[src/rtl/fizz_buzz_pkg.sv]
// Shared selector codes, ASCII constants, FSM states and FIFO entry layout
// for the Fizz Buzz ASCII line formatter.
package fizz_buzz_pkg;

    localparam logic [2:0] FB_NONE     = 3'b000;
    localparam logic [2:0] FB_FIZZ     = 3'b001;
    localparam logic [2:0] FB_BUZZ     = 3'b010;
    localparam logic [2:0] FB_FIZZBUZZ = 3'b100;

    localparam logic [7:0] ASCII_F      = 8'h46;
    localparam logic [7:0] ASCII_I      = 8'h69;
    localparam logic [7:0] ASCII_Z      = 8'h7A;
    localparam logic [7:0] ASCII_B      = 8'h42;
    localparam logic [7:0] ASCII_U      = 8'h75;
    localparam logic [7:0] ASCII_CR     = 8'h0D;
    localparam logic [7:0] ASCII_LF     = 8'h0A;
    localparam logic [7:0] ASCII_DIGIT0 = 8'h30;

    typedef enum logic [2:0] {
        ST_IDLE     = 3'd0,
        ST_CONV     = 3'd1,
        ST_EMIT_TXT = 3'd2,
        ST_EMIT_DIG = 3'd3,
        ST_EMIT_EOL = 3'd4
    } state_t;

    typedef struct packed {
        logic [2:0]  fizzbuzz;
        logic [31:0] data;
    } fifo_entry_t;

    // Raw selector may have several bits set; the highest one wins.
    function automatic logic [2:0] decode_sel(input logic [2:0] raw);
        logic [2:0] sel;
        if (raw[2]) begin
            sel = FB_FIZZBUZZ;
        end else if (raw[1]) begin
            sel = FB_BUZZ;
        end else if (raw[0]) begin
            sel = FB_FIZZ;
        end else begin
            sel = FB_NONE;
        end
        return sel;
    endfunction

    function automatic logic [7:0] text_byte(input logic [2:0] sel, input logic [3:0] idx);
        logic       buzz_half;
        logic [7:0] b;
        buzz_half = (sel == FB_BUZZ) || ((sel == FB_FIZZBUZZ) && idx[2]);
        case (idx[1:0])
            2'd0:    b = buzz_half ? ASCII_B : ASCII_F;
            2'd1:    b = buzz_half ? ASCII_U : ASCII_I;
            default: b = ASCII_Z;
        endcase
        return b;
    endfunction

    function automatic logic [7:0] bcd_ascii(input logic [39:0] bcd, input logic [3:0] idx);
        logic [3:0] d;
        d = 4'd0;
        for (int i = 0; i < 10; i++) begin
            d = (idx == 4'(i)) ? bcd[4*i +: 4] : d;
        end
        return ASCII_DIGIT0 + {4'h0, d};
    endfunction

endpackage

[src/rtl/fizz_buzz_bin2bcd.sv]
// Iterative 32-bit binary to 10-digit BCD converter (double dabble):
// one bit per clock, done pulses for one cycle after the 32nd shift.
module fizz_buzz_bin2bcd (
    input  logic        clk_i,
    input  logic        rst_n_i,
    input  logic        start_i,
    input  logic [31:0] bin_i,
    output logic        busy_o,
    output logic        done_o,
    output logic [39:0] bcd_o
);

    logic [39:0] bcd_q, bcd_d, bcd_adj_s;
    logic [31:0] bin_q, bin_d;
    logic [4:0]  cnt_q, cnt_d;
    logic        busy_q, busy_d;
    logic        done_q, done_d;

    // Add-3 correction on each digit, then shift the next binary bit in.
    always_comb begin
        bcd_adj_s = bcd_q;
        bcd_d     = bcd_q;
        bin_d     = bin_q;
        cnt_d     = cnt_q;
        busy_d    = busy_q;
        done_d    = 1'b0;
        for (int i = 0; i < 10; i++) begin
            if (bcd_q[4*i +: 4] >= 4'd5) begin
                bcd_adj_s[4*i +: 4] = bcd_q[4*i +: 4] + 4'd3;
            end else begin
                bcd_adj_s[4*i +: 4] = bcd_q[4*i +: 4];
            end
        end
        if (start_i) begin
            bcd_d  = 40'd0;
            bin_d  = bin_i;
            cnt_d  = 5'd0;
            busy_d = 1'b1;
        end else if (busy_q) begin
            {bcd_d, bin_d} = {bcd_adj_s, bin_q} << 1;
            cnt_d          = cnt_q + 5'd1;
            if (cnt_q == 5'd31) begin
                busy_d = 1'b0;
                done_d = 1'b1;
            end else begin
                busy_d = 1'b1;
            end
        end else begin
            busy_d = 1'b0;
        end
    end

    // Conversion state registers.
    always_ff @(posedge clk_i) begin
        if (!rst_n_i) begin
            bcd_q  <= 40'd0;
            bin_q  <= 32'd0;
            cnt_q  <= 5'd0;
            busy_q <= 1'b0;
            done_q <= 1'b0;
        end else begin
            bcd_q  <= bcd_d;
            bin_q  <= bin_d;
            cnt_q  <= cnt_d;
            busy_q <= busy_d;
            done_q <= done_d;
        end
    end

    assign busy_o = busy_q;
    assign done_o = done_q;
    assign bcd_o  = bcd_q;

endmodule

[src/rtl/fizz_buzz_ascii.sv]
// Fizz Buzz result-to-ASCII line formatter: input FIFO, line FSM and a
// registered valid/ready byte stream toward a console sink.
module fizz_buzz_ascii
    import fizz_buzz_pkg::*;
#(
    parameter int FIFO_DEPTH = 128,
    parameter int EOL_CRLF   = 0
) (
    input  logic        CLK,
    input  logic        RESET_n,
    input  logic        SINK_VALID,
    input  logic [31:0] SINK_DATA,
    input  logic [2:0]  SINK_FIZZBUZZ,
    output logic        SINK_READY,
    output logic        SOURCE_VALID,
    output logic [7:0]  SOURCE_DATA,
    output logic        SOURCE_LAST,
    input  logic        SOURCE_READY,
    output logic        OVERFLOW
);

    localparam int AW = $clog2(FIFO_DEPTH);
    localparam int PW = AW + 1;

    fifo_entry_t   mem_q [FIFO_DEPTH];
    fifo_entry_t   head_s, wr_entry_s;
    logic [PW-1:0] wr_ptr_q, wr_ptr_d, rd_ptr_q, rd_ptr_d;
    logic          empty_s, full_s, full_d_s, push_s, pop_s, drop_s;
    logic [2:0]    head_sel_s;

    state_t        state_q, state_d;
    logic [2:0]    sel_q, sel_d;
    logic [3:0]    idx_q, idx_d, msd_s, last_txt_idx_s;
    logic          src_valid_q, src_valid_d, src_last_q, src_last_d;
    logic [7:0]    src_data_q, src_data_d;
    logic          sink_ready_q, overflow_q;
    logic          fire_s, take_s, eol_s;
    logic          bcd_start_s, bcd_busy_s, bcd_done_s;
    logic [39:0]   bcd_s;

    // Extra pointer bit distinguishes full from empty; a pop frees a slot in the same cycle.
    assign empty_s  = (wr_ptr_q == rd_ptr_q);
    assign full_s   = (wr_ptr_q[AW] != rd_ptr_q[AW]) && (wr_ptr_q[AW-1:0] == rd_ptr_q[AW-1:0]);
    assign push_s   = SINK_VALID && (!full_s || pop_s);
    assign drop_s   = SINK_VALID && full_s && !pop_s;
    assign wr_ptr_d = wr_ptr_q + {{AW{1'b0}}, push_s};
    assign rd_ptr_d = rd_ptr_q + {{AW{1'b0}}, pop_s};
    assign full_d_s = (wr_ptr_d[AW] != rd_ptr_d[AW]) && (wr_ptr_d[AW-1:0] == rd_ptr_d[AW-1:0]);

    assign head_s              = mem_q[rd_ptr_q[AW-1:0]];
    assign head_sel_s          = decode_sel(head_s.fizzbuzz);
    assign wr_entry_s.fizzbuzz = SINK_FIZZBUZZ;
    assign wr_entry_s.data     = SINK_DATA;

    fizz_buzz_bin2bcd u_bin2bcd (
        .clk_i   (CLK),
        .rst_n_i (RESET_n),
        .start_i (bcd_start_s),
        .bin_i   (head_s.data),
        .busy_o  (bcd_busy_s),
        .done_o  (bcd_done_s),
        .bcd_o   (bcd_s)
    );

    // Line FSM: the output register always holds the byte the current state is presenting.
    always_comb begin
        state_d        = state_q;
        sel_d          = sel_q;
        idx_d          = idx_q;
        src_valid_d    = src_valid_q;
        src_data_d     = src_data_q;
        src_last_d     = src_last_q;
        pop_s          = 1'b0;
        bcd_start_s    = 1'b0;
        take_s         = 1'b0;
        eol_s          = 1'b0;
        fire_s         = src_valid_q && SOURCE_READY;
        last_txt_idx_s = (sel_q == FB_FIZZBUZZ) ? 4'd7 : 4'd3;
        msd_s          = 4'd0;
        for (int i = 0; i < 10; i++) begin
            msd_s = (bcd_s[4*i +: 4] != 4'd0) ? 4'(i) : msd_s;
        end

        case (state_q)
            ST_IDLE: begin
                take_s = !empty_s;
            end
            ST_CONV: begin
                if (bcd_done_s && !bcd_busy_s) begin
                    state_d     = ST_EMIT_DIG;
                    idx_d       = msd_s;
                    src_valid_d = 1'b1;
                    src_data_d  = bcd_ascii(bcd_s, msd_s);
                    src_last_d  = 1'b0;
                end else begin
                    state_d = ST_CONV;
                end
            end
            ST_EMIT_TXT: begin
                if (fire_s && (idx_q == last_txt_idx_s)) begin
                    eol_s = 1'b1;
                end else if (fire_s) begin
                    idx_d      = idx_q + 4'd1;
                    src_data_d = text_byte(sel_q, idx_q + 4'd1);
                end else begin
                    state_d = ST_EMIT_TXT;
                end
            end
            ST_EMIT_DIG: begin
                if (fire_s && (idx_q == 4'd0)) begin
                    eol_s = 1'b1;
                end else if (fire_s) begin
                    idx_d      = idx_q - 4'd1;
                    src_data_d = bcd_ascii(bcd_s, idx_q - 4'd1);
                end else begin
                    state_d = ST_EMIT_DIG;
                end
            end
            ST_EMIT_EOL: begin
                if (fire_s && src_last_q) begin
                    take_s      = !empty_s;
                    state_d     = ST_IDLE;
                    src_valid_d = 1'b0;
                    src_data_d  = 8'h00;
                    src_last_d  = 1'b0;
                end else if (fire_s) begin
                    src_data_d = ASCII_LF;
                    src_last_d = 1'b1;
                end else begin
                    state_d = ST_EMIT_EOL;
                end
            end
            default: begin
                state_d     = ST_IDLE;
                src_valid_d = 1'b0;
                src_data_d  = 8'h00;
                src_last_d  = 1'b0;
            end
        endcase

        if (eol_s) begin
            state_d    = ST_EMIT_EOL;
            src_data_d = (EOL_CRLF != 0) ? ASCII_CR : ASCII_LF;
            src_last_d = (EOL_CRLF == 0);
        end else begin
            src_last_d = src_last_d;
        end

        // Pop straight from IDLE or from the final LF, so back-to-back lines have no bubble.
        if (take_s && (head_sel_s != FB_NONE)) begin
            pop_s       = 1'b1;
            state_d     = ST_EMIT_TXT;
            sel_d       = head_sel_s;
            idx_d       = 4'd0;
            src_valid_d = 1'b1;
            src_data_d  = text_byte(head_sel_s, 4'd0);
            src_last_d  = 1'b0;
        end else if (take_s) begin
            pop_s       = 1'b1;
            bcd_start_s = 1'b1;
            state_d     = ST_CONV;
            src_valid_d = 1'b0;
            src_last_d  = 1'b0;
        end else begin
            pop_s = 1'b0;
        end
    end

    // Control, pointer and output registers.
    always_ff @(posedge CLK) begin
        if (!RESET_n) begin
            state_q      <= ST_IDLE;
            sel_q        <= FB_NONE;
            idx_q        <= 4'd0;
            wr_ptr_q     <= {PW{1'b0}};
            rd_ptr_q     <= {PW{1'b0}};
            src_valid_q  <= 1'b0;
            src_data_q   <= 8'h00;
            src_last_q   <= 1'b0;
            sink_ready_q <= 1'b0;
            overflow_q   <= 1'b0;
        end else begin
            state_q      <= state_d;
            sel_q        <= sel_d;
            idx_q        <= idx_d;
            wr_ptr_q     <= wr_ptr_d;
            rd_ptr_q     <= rd_ptr_d;
            src_valid_q  <= src_valid_d;
            src_data_q   <= src_data_d;
            src_last_q   <= src_last_d;
            sink_ready_q <= !full_d_s;
            overflow_q   <= overflow_q || drop_s;
        end
    end

    // FIFO storage; pointers alone define occupancy, so the array needs no reset.
    always_ff @(posedge CLK) begin
        if (push_s) begin
            mem_q[wr_ptr_q[AW-1:0]] <= wr_entry_s;
        end
    end

    assign SINK_READY   = sink_ready_q;
    assign SOURCE_VALID = src_valid_q;
    assign SOURCE_DATA  = src_data_q;
    assign SOURCE_LAST  = src_last_q;
    assign OVERFLOW     = overflow_q;

endmodule

[config.mk]
export PLATFORM = ihp-sg13g2
export DESIGN_NAME = fizz_buzz_ascii
export DESIGN_NICKNAME = d
export VERILOG_FILES = /design/src/rtl/fizz_buzz_pkg.sv /design/src/rtl/fizz_buzz_bin2bcd.sv /design/src/rtl/fizz_buzz_ascii.sv
export SDC_FILE = /design/constraint.sdc
export NUM_CORES = 2
export LEC_CHECK = 0
export BUFFER_PORTS_ARGS = -buffer_cell sg13g2_buf_2
export CORE_AREA = 22 22 787 1172
export DETAILED_ROUTE_END_ITERATION = 12
export DIE_AREA = 0 0 809 1194
export GPL_ROUTABILITY_DRIVEN = 0
export GPL_TIMING_DRIVEN = 0
export HOLD_SLACK_MARGIN = 0.1
export PLACE_DENSITY = 0.6
export SLEW_MARGIN = 20
export SYNTH_ARGS = -nofsm -noshare
export SYNTH_HDL_FRONTEND = slang
export SYNTH_MEMORY_MAX_BITS = 65536
export SYNTH_SLANG_ARGS = --single-unit
[constraint.sdc]
create_clock -name CLK -period 2.76 [get_ports CLK]
set_input_delay 0.414 -clock CLK [delete_from_list [all_inputs] [get_ports CLK]]
set_output_delay 0.414 -clock CLK [all_outputs]
set_load 0.03 [all_outputs]
Word-level counts from Yosys, hierarchy flattened:

Memories as Yosys holds them, arrays and structs flattened. A register that Yosys moved wholly into a read port is not among the register bits.
Cells that the tools add are included.
Widths: inputs -> output; s select.

* register bits after elaboration: 117
* bits in latches: 0
* bits in writable memories: 4480
* ROM bits: 0
* input port bits: 39
* output and inout bits: 12
* memories kept: 1

* add/sub/neg operators: 17
* multipliers: 0
* divide/modulo/power cells: 0
* $lt $le $gt $ge: 10
* equal/unequal tests: 69
* shift operators: 0
* multiplexer cells: 101
* bitwise logic cells: 2
* reductions and logical operators: 49

Memories
* mem_q: words 128, width 35, read ports 1, clocked after memory_dff 1, wr ports 1, line fizz_buzz_ascii.sv:25 `fifo_entry_t mem_q [FIFO_DEPTH];`

Operators with widths (number)
* $mux 4: 36
* $mux 8: 9
* $mux 32: 2
* $ne 4x4->1 const B: 14
* $mux 3: 16
* $ge 4x3->1 const B: 10
* $pmux 8 s5: 1
* $add 4x2->4 const B: 9
* $reduce_bool 4->1: 9
* $eq 4x3->1 const B: 8
* $ne 5x5->1 const B: 6
* $reduce_and 6->1: 4
* $mux 1: 22
* $ne 3x3->1 const B: 7
* $add 8x1->8: 2
* $eq 4x2->1 const B: 4
* $eq 4x4->1 const B: 4
* $pmux 3 s5: 1
* $add 6x4->7 const A: 2
* $eq 7x7->1: 2
* $eq 3x2->1 const B: 4
* $logic_and 1x1->1: 12
* $logic_not 4->1: 3
* $mux 2: 6
* other kinds (33): 55

Depth between registers and ports, before layout:

* depth after elaboration: 26
* depth in mapped cells: 17
* gate-level depth less buffers: 9

By module:

From an unflattened synthesis, not the netlist that was laid out.

* cell total of the unflattened synthesis: 13398
* area total of the unflattened synthesis: 394900.7 um^2

Modules (own cells, without submodules)
* fizz_buzz_ascii: instances 1, cells each 12941, area an instance 386740.0 um^2
* fizz_buzz_bin2bcd: instances 1, cells each 457, area an instance 8160.8 um^2

Worst setup path after synthesis:

OpenSTA, ideal clock, no wires.

* path type: register -> register
* start point: register rd_ptr_q[2]
* end point: register u_bin2bcd.bin_q[10]
* arrival time: 1.804 ns
* required time: 2.641 ns
* setup slack: 0.837 ns
* cell stages (with the launch flop): 15
* clock period less this slack: 1.923 ns
* cells stage by stage: dfrbpq_1 -> buf_8 -> buf_16 -> buf_16 -> buf_16 -> buf_8 -> buf_4 -> buf_8 -> buf_4 -> mux4_1 -> mux4_1 -> mux2_1 -> a22oi_1 -> a21oi_1 -> a21o_1

* cells in the longest elaborated chain, start to end: 7

Ends and longest elaborated chain
* from (decl): line fizz_buzz_ascii.sv:27 `logic [PW-1:0] wr_ptr_q, wr_ptr_d, rd_ptr_q, rd_ptr_d;`
* from (signal assigned): line fizz_buzz_ascii.sv:176 `rd_ptr_q <= {PW{1'b0}};`
* from (signal assigned): line fizz_buzz_ascii.sv:187 `rd_ptr_q <= rd_ptr_d;`
* $eq 8x8->1 (*): line fizz_buzz_ascii.sv:42 `assign empty_s = (wr_ptr_q == rd_ptr_q);`
* $logic_not 1->1 (*): line fizz_buzz_ascii.sv:86, fizz_buzz_ascii.sv:121
* $mux 1: line fizz_buzz_ascii.sv:120 `if (fire_s && src_last_q) begin`
* $pmux 1 s2 (*): line fizz_buzz_ascii.sv:84 `case (state_q)`
* $mux 1 / $logic_and 1x1->1 (equally long branches): line fizz_buzz_ascii.sv:158, fizz_buzz_ascii.sv:150
* $mux 1 (*): line fizz_buzz_ascii.sv:150 `if (take_s && (head_sel_s != FB_NONE)) begin`
* $mux 32 / $reduce_bool 2->1 (equally long branches)
* to (signal assigned): line fizz_buzz_bin2bcd.sv:63 `bin_q <= bin_d;`
* to (decl): line fizz_buzz_bin2bcd.sv:14 `logic [31:0] bin_q, bin_d;`

Every way passes the cells marked *; elsewhere a longest branch is shown, timed or not.
A chain may end at the register's enable or synchronous reset.

Worst setup path in the final report:

* start point: register rd_ptr_q[5]
* end point: register u_bin2bcd.bin_q[13]

Same word-level chain as after synthesis.

==> qor.yml <==
route:
  drt_iter0_drc: 20510
  ant_nets: 0
  totalWireLength_mm: 1591
  drt-wirelength-per-cell_microns: 76.26
  dr.pass1.iters: 5
  vias: 153400
  routed_via_density: 7.350
  drc: 0
timing:
  tightest_slew_ns: 1.062
  post-route-period-util: 1.249
  max_freq_mhz: 290.1
  layout_min_cycle_time_ns: 3.447
  clock_skew_ns: 0.03138
  setup_viol: 158
  slew_violations: 0
  fin_ws_ns: -0.6873
  finalHoldViolations: 0
  fanout_violations: 12
  holdWs_ns: 0.2875
  rsz0062_at_grt: "true"
  slew_headroom: 0.5763
pwr:
  ir_worst_vdd_mv: 20.68
  power_w: 0.1907
  p_per_area_nw_per_um2: 383.1
  leakage_nw: 28010
die:
  core_area_sq_um: 878700
  rows: 304
  fp.dieW_microns: 809
  die_h_mm: 1.194
  initial_utilization: 0.4482
  io_pins: 51
  taps: 0
  die_area_sq_um: 965900
critical_path:
  r2r_cells: 12
  endpoint_kind: "flop"
  reg2reg_slack_ns: -0.69
  crit_required_ns: 3.25
  critPathLaunchType: "flop"
  critical_path.max_fanout: 8
  worstSetupPathType: "flop to flop"
  worstPathArrival_ns: 3.94
cells_and_area:
  fin_cells: 20870
  final_layout_size_suffix_gt1_frac: 0.1362
  postLayoutCellArea_sq_um: 497700
  nets: 20780
  syn_to_final_growth_pct: 26.39
placement:
  portBuffers: 12
  place_area_sq_um: 437900
  dpl.cell_count: 19420
  dp_hpwl_mm: 1282
  place_ws_ns: -5.538
clocking:
  clock_path_buffers: 5
  cts_tree: "built"
  ctsHtreeMaxLevel: 7
  clkTransAtPathRegs_ns: 0.03
  root_buffer: "buf_16"
  cts_inserted_buffers: 772
  cts.sinks: 4596
  clk_latency_ns: 0.62
synthesis:
  ys_seq_area_frac: 0.5718
  yosysMostFrequentCell: "mux2_1"
  ys_types: 41
  ys.flop_type: "dfrbpq_1"
  yosys-top-cells-area: "dfrbpq_1 (57%), mux2_1 (21%), mux4_1 (13%), buf_8 (2.0%), buf_4 (1.3%)"
  synth_top_area_frac: 0.5718
  syn-cell-area_sq_um: 393800
  syn_avg_cell_area_sq_um: 29.16
  yosysWarnings: 1
  yosys.area.top_type: "dfrbpq_1"
  synth_seq_cells: 4596
  synth_cells: 13500
  yosys-top-cells-count: "mux2_1 (4648), dfrbpq_1 (4596), mux4_1 (1357), buf_1 (671), buf_4 (342)"
status:
  status: "finished with violations"
  violations: "fanout limit, setup timing"
grt:
  grt_first_pass_wirelength_mm: 1936
  grt_start_max_net_pins: 17
  grt_usage: 0.2049
  antenna_found_initial: 140
  grt_overflow: 0
  grt_pass1_vias: 140400
run:
  cap_violations: 0
min_path:
  holdPathStages: 2
  min_path_type: "flop to flop"
==> metal layers <==
layer   vias up  part of all wire  track usage  wire length [microns]
Metal5        -            0.0059     0.002862                   9320
Metal4      666              0.17      0.09514                 266100
Metal3    10170              0.39       0.2877                 616900
Metal1    65310                 -            -                      -
Metal2    77230              0.44       0.4582                 699000
==> logic make-up (layout without fill, tap and decap cells) <==
kind of cell	count (synthesis)	count (layout)	share of synthesized area
DFF	4596	4596	0.5718
other	2	4658	0.00003686
muxes	6005	6005	0.3455
buffers and inverters	1650	4360	0.05334
AOI/OAI and AO/OA	411	411	0.01046
xor gates and xnor gates	45	45	0.001659
and+or+nand+nor	793	793	0.01725
==> placed cells by master (no fill, tap or decap), drive strengths merged, types with 34 or more instances in the layout <==
master	Yosys	layout
a22oi	39	39
inv	37	38
mux2	4648	4648
nand3	55	55
buf	1613	4297
o21ai	135	135
a21oi	170	170
nand2b	50	50
nor4	34	34
a221oi	34	34
tiehi	1	4596
antennanp	0	61
mux4	1357	1357
nand2	122	122
nor2	300	300
nor3	64	64
dfrbpq	4596	4596
and2	70	70
==> cell type report <==
| class | count | area (sq um) |
|---|---|---|
| tie | 4597 | 33360 |
| inverter | 37 | 205.0 |
| timing repair buffer | 1889 | 27320 |
| clock buffer | 835 | 37880 |
| sequential | 4596 | 225200 |
| multi-input combinational | 7254 | 148200 |
| antenna | 61 | 332.0 |
| buffer | 1598 | 25230 |
| clock inverter | 1 | 10.89 |
| fill | 42170 | 381000 |
==> state kept, by name, indices dropped and copies added (netlist names) <==
signal	cells
u_bin2bcd.busy_o	1
wr_ptr_q	8
u_bin2bcd.done_o	1
OVERFLOW	1
mem_q	4480
sel_q	3
u_bin2bcd.cnt_q	5
u_bin2bcd.bin_q	32
SINK_READY	1
SOURCE_LAST	1
SOURCE_VALID	1
rd_ptr_q	8
SOURCE_DATA	7
state_q	3
u_bin2bcd.bcd_o	40
idx_q	4
==> critical path, cell delays in order (launching register included) <==
cell and delay [ns]:
dfrbpq_1 0.18, buf_4 0.09, buf_1 0.17, buf_2 0.34, buf_4 0.32, buf_2 0.26, buf_2 0.29, buf_2 0.33
buf_8 0.23, mux2_2 0.26, a22oi_1 0.36, a21oi_2 0.26, a21o_1 0.17
==> power by group <==
part	switching (W)	total [W]	internal [W]
Sequential	0.000421	0.0923	0.0918
Combinational	0.0186	0.0316	0.0129
Clock	0.0228	0.0668	0.0440
==> final timing paths <==
kind,end,startpoint
min,SOURCE_DATA[4]$_SDFFE_PN0P_,SOURCE_DATA[4]$_SDFFE_PN0P_
max,u_bin2bcd.bin_q[13]$_SDFFE_PN0P_,rd_ptr_q[5]$_SDFF_PN0_
min reg2reg,SOURCE_DATA[4]$_SDFFE_PN0P_,SOURCE_DATA[4]$_SDFFE_PN0P_
max reg2reg,u_bin2bcd.bin_q[13]$_SDFFE_PN0P_,rd_ptr_q[5]$_SDFF_PN0_
==> repair_timing <==
| item | in CTS | in global routing |
|---|---|---|
| pin swaps | 65 | 107 |
| endpoints found under the hold margin | 75 | 13 |
| gates resized for setup | 1254 | 827 |
| hold buffers | 18 | 7 |
| endpoints found under the setup margin | 2847 | 2978 |
| setup buffers | 236 | 311 |
==> stage by stage <==
step           setup TNS (ns)    util
2_1_floorplan               0       -
3_3_place_gp           -66.40  0.4862
3_5_place_dp         -1112.30  0.4983
4_1_cts               -359.46  0.5564
5_1_grt                -51.14  0.5661
6_report               -53.49  0.5664
No activity file was read; power rests on OpenSTA's default activity.
